[src/rtl/comparador_pkg.sv]
// Shared definitions for the comparator cell and its bit-serial controller.
package comparador_pkg;

   typedef enum logic [1:0] {
      IDLE = 2'b00,
      RUN  = 2'b01,
      DONE = 2'b10
   } state_t;

   // Carry start value: equal words must resolve to A <= B.
   localparam logic Z_INIT = 1'b1;

   function automatic int unsigned cnt_width(input int unsigned n);
      return (n > 1) ? $clog2(n) : 1;
   endfunction

endpackage

[src/rtl/comparador_serial_ctrl_celda.sv]
// Single right-to-left comparison cell: a higher bit that differs overrides the incoming carry.
module celda_comparador (
   input  logic z_in,
   input  logic a,
   input  logic b,
   output logic z_out
);

   always_comb begin
      z_out = z_in;
      if (a && !b) begin
         z_out = 1'b0;
      end else if (!a && b) begin
         z_out = 1'b1;
      end
   end

endmodule

[src/rtl/comparador_serial_ctrl.sv]
// Bit-serial A <= B comparator: captures A/B on start, walks one cell LSB first, pulses done.
module comparador_serial_ctrl
   import comparador_pkg::*;
#(
   parameter int unsigned N = 3
) (
   input  logic         clk,
   input  logic         rst_n,
   input  logic         start,
   input  logic [N-1:0] A,
   input  logic [N-1:0] B,
   output logic         busy,
   output logic         done,
   output logic         Zout
);

   localparam int unsigned CW = cnt_width(N);
   localparam logic [CW-1:0] LAST = CW'(N - 1);

   state_t        r_state;
   logic [N-1:0]  r_sa;
   logic [N-1:0]  r_sb;
   logic [CW-1:0] r_cnt;
   logic          r_z;
   logic          r_zout;
   logic          r_busy;
   logic          r_done;
   logic          w_z_next;

   celda_comparador u_celda (
      .z_in  (r_z),
      .a     (r_sa[0]),
      .b     (r_sb[0]),
      .z_out (w_z_next)
   );

   always_ff @(posedge clk or negedge rst_n) begin
      if (!rst_n) begin
         r_state <= IDLE;
         r_sa    <= '0;
         r_sb    <= '0;
         r_cnt   <= '0;
         r_z     <= Z_INIT;
         r_zout  <= 1'b0;
         r_busy  <= 1'b0;
         r_done  <= 1'b0;
      end else begin
         case (r_state)
            IDLE, DONE: begin
               r_done <= 1'b0;
               if (start) begin
                  r_state <= RUN;
                  r_busy  <= 1'b1;
                  r_sa    <= A;
                  r_sb    <= B;
                  r_z     <= Z_INIT;
                  r_cnt   <= '0;
               end else begin
                  r_state <= IDLE;
                  r_busy  <= 1'b0;
               end
            end
            RUN: begin
               r_z  <= w_z_next;
               r_sa <= r_sa >> 1;
               r_sb <= r_sb >> 1;
               // Counter holds on the last bit so it never wraps for power-of-two N.
               if (r_cnt == LAST) begin
                  r_state <= DONE;
                  r_zout  <= w_z_next;
                  r_busy  <= 1'b0;
                  r_done  <= 1'b1;
               end else begin
                  r_cnt <= r_cnt + 1'b1;
               end
            end
            default: begin
               r_state <= IDLE;
               r_busy  <= 1'b0;
               r_done  <= 1'b0;
            end
         endcase
      end
   end

   assign busy = r_busy;
   assign done = r_done;
   assign Zout = r_zout;

endmodule

[config.mk]
export PLATFORM = asap7
export DESIGN_NAME = comparador_serial_ctrl
export DESIGN_NICKNAME = d
export VERILOG_FILES = /design/src/rtl/comparador_pkg.sv /design/src/rtl/comparador_serial_ctrl_celda.sv /design/src/rtl/comparador_serial_ctrl.sv
export SDC_FILE = /design/constraint.sdc
export NUM_CORES = 1
export LEC_CHECK = 0
export ABC_AREA = 1
export ABC_CLOCK_PERIOD_IN_PS = 260
export BUFFER_PORTS_ARGS = -buffer_cell BUFx4_ASAP7_75t_R
export CAP_MARGIN = 20
export CORE_MARGIN = 2
export CORE_UTILIZATION = 23
export CORNER = TC
export DETAILED_ROUTE_END_ITERATION = 16
export SLEW_MARGIN = 20
export SYNTH_ARGS = -nofsm -noshare
export SYNTH_HDL_FRONTEND = slang
export SYNTH_SLANG_ARGS = --single-unit
export TNS_END_PERCENT = 30
[constraint.sdc]
# times in ps, capacitances in fF
create_clock -name clk -period 260 [get_ports clk]
set_input_delay 26 -clock clk [delete_from_list [all_inputs] [get_ports clk]]
set_output_delay 26 -clock clk [all_outputs]
set_load 10 [all_outputs]
==> metrics.csv, run 1 <==
metric;value;unit
p_clk_frac;0.091;
vias;595;
critical_path_required;284;ps
drc;0;
worstMarginPinSlew;64.3;ps
io_pins;12;
start_kind;flip-flop;
wirelength;169;um
critical_path_class;flip-flop to flip-flop;
coreArea;39.9;um^2
rsz0062_at_grt;no;
cts_tree;built;
final_cell_area;13.1;um^2
avgSynthCellArea;0.150;um^2
fin_cells;138;
place_congestion;0.492;
yosys-top-cells-area;DFFASRHQNx1, NAND2x2, AOI22x1, NAND2x1, INVx1;
min_period_over_period;0.845;
cts_setup_buffers;0;
grt_first_pass_wirelength;291;um
p_int;0.158;mW
syn-cell-area;9.75;um^2
ir_drop;4.12;mV
status;complete, no violations;
setup_tns;0;ps
synth_seq_cells;12;
setup_viol;0;
m2_length;71;um
drive_gt1_frac;0.304;
postRouteAntennaNets;0;
dp.cells;132;
switchingPower;0.161;mW
p_seq_frac;0.341;
hp-class;input port to async pin;
clockBufferDepth;2;
grt_max_degree;12;
numCtsBuffers;3;
root_buffer;BUFx2;
grt_pass1_vias;633;
cts.sinks;12;
die_x;10.5;um
maxCapViolations;0;
p_leak;7.55;nW
grtUsageTotal;0.0214;
p_sw_frac;0.506;
htree_levels;1;
cp_data_arrival_time;244;ps
area_growth;33.9;%
fmax;4550;MHz
wl_m4;11;um
power_density;24400;nW/um^2
port_buffers;11;
clk_pin_slew;23;ps
finalPower;0.319;mW
layout.nets;103;
hold_viol;0;
ys_types;17;
cpMaxStageDelayCell;DFFASRHQNx1;
wl_m3;72;um
cp_slowest_stage_delay;85;ps
utilization;0.327;
synth_top_area_share;0.466;
finalCriticalPeriod;220;ps
syn_inst;65;
fin_worst_skew;3.41;ps
slew_headroom;0.799;
rows;23;
r2r_setup_slack;40;ps
crit_top_cell;NAND2x2;
hpwl;134;um
post-place-ws;40.7;ps
crit_chain;NAND2x2 -> INVx5 -> NOR2x2 -> NAND2x1 -> NAND2x2;
synth.largest_area_cell;DFFASRHQNx1;
via_per_inst;4.31;
finalMaxSlewViolations;0;
p_comb_frac;0.568;
insertion_delay;41;ps
yosysSeqAreaShare;0.466;
die_area;111;um^2
endpoint_kind;flip-flop;
start_util;0.244;
dr.pass1.iters;2;
post_dp_cell_area;12.6;um^2
holdWs;6.43;ps
antenna_cells;0;
crit_fanout;7;
yosysWarnings;1;
die_h;10.5;um
fin_ws;40.4;ps
wl_per_cell;1.22;um
gr-total-overflow;0;
final_cell_mix;DFFASRHQNx1, TIEHIx1, INVx1, BUFx4, NAND2x1;
drt_iter0_drc;1;
worst max-delay path, delay by kind of cell, from the launching register on:
| kind | cells | cell delay (ps) |
|---|---|---|
| buffers and inverters | 1 | 19 |
| flip-flops | 1 | 85 |
| AND/OR/NAND/NOR | 4 | 97 |
registers in the layout (all words and copies together) (netlist names):
name,count
busy,1
Zout,1
r_sa,3
r_state,1
r_sb,3
r_cnt,2
r_z,1
cell type report:
type	instances	area (um^2)
Tie cell	12	0.525
Clock buffer	3	0.219
Inverter	15	0.773
Tap cell	46	1.34
Timing Repair Buffer	14	1.34
Fill cell	213	26.8
Multi-Input combinational cell	36	4.32
Sequential cell	12	4.55
logic make-up after synthesis:
group | Yosys count | share of synthesized area
other cells | 1 | 0.00448
compound gates | 12 | 0.164
simple gates | 24 | 0.278
flops | 12 | 0.466
buf+inv | 16 | 0.0867
synthesized netlist by cell type:
library cell,instances
AND3x1,1
AOI21x1,1
AOI22x1,5
BUFx2,1
DFFASRHQNx1,12
INVx1,12
INVx3,2
INVx5,1
NAND2x1,7
NAND2x2,6
NAND3x1,1
NOR2x1,6
NOR2x2,2
NOR3x1,1
OAI21x1,4
OAI22x1,2
TIEHIx1,1
power groups by stage:
stage / clock network [mW] / registers, mW / logic (mW)
2_1_floorplan: 0 / 0.105 / 0.161
3_3_place_gp: 0 / 0.110 / 0.182
3_5_place_dp: 0 / 0.110 / 0.183
4_1_cts: 0.0302 / 0.109 / 0.184
5_1_grt: 0.0325 / 0.110 / 0.192
6_report: 0.0291 / 0.109 / 0.181
worst paths after layout:
kind	start	to	cells past startpoint
min in group clk	A[0]	r_sa[0]	3
setup / recovery	busy	r_sb[0]	5
max in group asynchronous	rst_n	Zout	4
hold / removal	rst_n	r_z	3
setup reg to reg	busy	r_sb[0]	5
hold reg to reg	r_sb[2]	r_sb[2]	1
routing by layer:
layer	share of wire	up-vias	track usage
M1	-	242	-
M2	0.42	322	0.0449
M3	0.43	21	0.0341
M4	0.065	10	0.0106
M5	0.077	0	0.0172
M6	0	0	0
M7	0	-	0
what timing repair did:
| item | CTS | global route |
|---|---|---|
| endpoints found under the hold margin | 12 | 0 |
| hold buffers | 3 | 0 |
| gates resized for setup | 0 | 0 |
Power figures use the tool's default switching activity.
==> inputs of run 2 (changes only) <==
ABC_AREA = 0   (was 1)
ABC_CLOCK_PERIOD_IN_PS = 213   (was 260)
clock period = 213 ps   (was 260 ps; I/O delays follow)
==> metrics.csv, run 2 <==
metric;value;unit
status;complete, no violations;
antenna_cells;0;
endpoint_kind;flip-flop;
grt_pass1_vias;502;
htree_levels;1;
worstMarginPinSlew;59.9;ps
yosys-top-cells-area;DFFASRHQNx1, AO21x1, AO32x1, INVx1, AO32x2;
p_leak;6.73;nW
synth.largest_area_cell;DFFASRHQNx1;
port_buffers;11;
synth-xor-area-share;0;
numCtsBuffers;3;
syn_inst;50;
setup_tns;0;ps
final_cell_mix;DFFASRHQNx1, TIEHIx1, BUFx4, INVx1, AO21x1;
hold_viol;0;
layout.nets;89;
synth_comb_area_leader;compound AO/OA/AOI/OAI gates;
power_density;31300;nW/um^2
ir_drop;15.0;mV
insertion_delay;41;ps
wl_per_cell;1.21;um
vias;582;
yosys.area_share.simple;0.0778;
via_per_inst;4.81;
rsz0062_at_grt;no;
gr-total-overflow;0;
syn-cell-area;7.87;um^2
cts_tree;built;
wirelength;147;um
grt_max_degree;13;
cts_setup_buffers;0;
grtUsageTotal;0.0195;
cts_resized;0;
die_area;97.0;um^2
nFillCells;170;
finalPower;0.355;mW
min_period_over_period;0.954;
hpwl;116;um
cts.sinks;12;
finalCriticalPeriod;203;ps
yosysWarnings;1;
synth_top_area_share;0.578;
post-synth-top-count-cell;DFFASRHQNx1;
critical_path_required;237;ps
start_kind;flip-flop;
r2r_setup_slack;10;ps
root_buffer;BUFx2;
synthTopCellsByCount;DFFASRHQNx1, INVx1, AO21x1, AO32x1;
start_util;0.240;
yosysSeqAreaShare;0.578;
synth_seq_cells;12;
hp-class;input port to flip-flop;
ys_types;19;
fmax;4920;MHz
coreArea;32.8;um^2
area_growth;44.1;%
finalMaxSlewViolations;0;
fin_ws;9.70;ps
postRouteAntennaNets;0;
grt_first_pass_wirelength;248;um
post-place-ws;8.63;ps
drc;0;
slew_headroom;0.813;
rows;21;
clockBufferDepth;2;
maxCapViolations;0;
synth_ff_type;DFFASRHQNx1;
dr.pass1.iters;2;
cp_data_arrival_time;228;ps
avgSynthCellArea;0.157;um^2
drt_iter0_drc;24;
reg_top3;r_sa: 3 flops, r_sb: 3 flops, r_cnt: 2 flops;
die_x;9.85;um
async_flop_share;1.00;
drive_gt1_frac;0.342;
critical_path_class;flip-flop to flip-flop;
io_pins;12;
fin_worst_skew;3.18;ps
yosys.area_share.adder;0.0167;
synth_compound_area_frac;0.239;
m2_length;57;um
place_congestion;0.473;
clk_pin_slew;23;ps
wl_m4;20;um
setup_viol;0;
ctsHoldBuffers;2;
wl_m3;66;um
crit_fanout;11;
die_h;9.85;um
==> run 2: final cells by class <==
cell class	count	area, um^2	area share
clock buffers	4	0.394	0.0347
inverters	12	0.583	0.0514
multi-input cells	24	2.62	0.231
flip-flops and latches	12	4.55	0.401
well taps	42	1.22	0.108
tie cells	12	0.525	0.0463
repair buffers	15	1.44	0.127
==> run 2: worst paths after layout <==
kind                            endpoint  cells after the start  startpoint
min in group asynchronous        r_sb[0]                      3       rst_n
max in group asynchronous            r_z                      3       rst_n
worst max register to register   r_sa[2]                      3        busy
worst min-delay path             r_sb[2]                      2        B[2]
worst max-delay path             r_sa[2]                      3        busy
worst min register to register       r_z                      1         r_z
==> run 2: where the power goes <==
part	switching [mW]	total (mW)	internal [mW]
Clock	0.0217	0.0517	0.0300
Combinational	0.0987	0.180	0.0811
Sequential	0.0186	0.124	0.105
Total	0.139	0.355	0.216
==> run 2: critical path, cell delays in order (launching register included) <==
cell and delay (ps):
DFFASRHQNx1 74, BUFx3 36, AOI21x1 35, AO32x2 41
==> run 2: layer usage <==
metal / part of all wire / global-route usage / vias up
M1: - / - / 219
M2: 0.39 / 0.0423 / 310
M3: 0.45 / 0.0340 / 43
M4: 0.14 / 0.0173 / 10
M5: 0.014 / 0.00252 / 0
M6: 0 / 0 / 0
M7: 0 / 0 / -
==> run 2: kinds of logic after synthesis <==
| kind of cell | count (synthesis) |
|---|---|
| AOI/OAI and AO/OA | 17 |
| buffers and inverters | 13 |
| DFF | 12 |
| and+or+nand+nor | 6 |
| adders and majority gates | 1 |
| other | 1 |
==> run 2: through the flow <==
stage	area [um^2]	cells	hold slack, ps	util
global placement	10.8	115	26.7	0.330
global route	11.3	121	9.01	0.346
floorplan	8.35	61	-5.37	-
finish	11.3	121	12.2	0.346
CTS	11.3	121	11.3	0.346
detailed placement	10.8	115	26.8	0.330
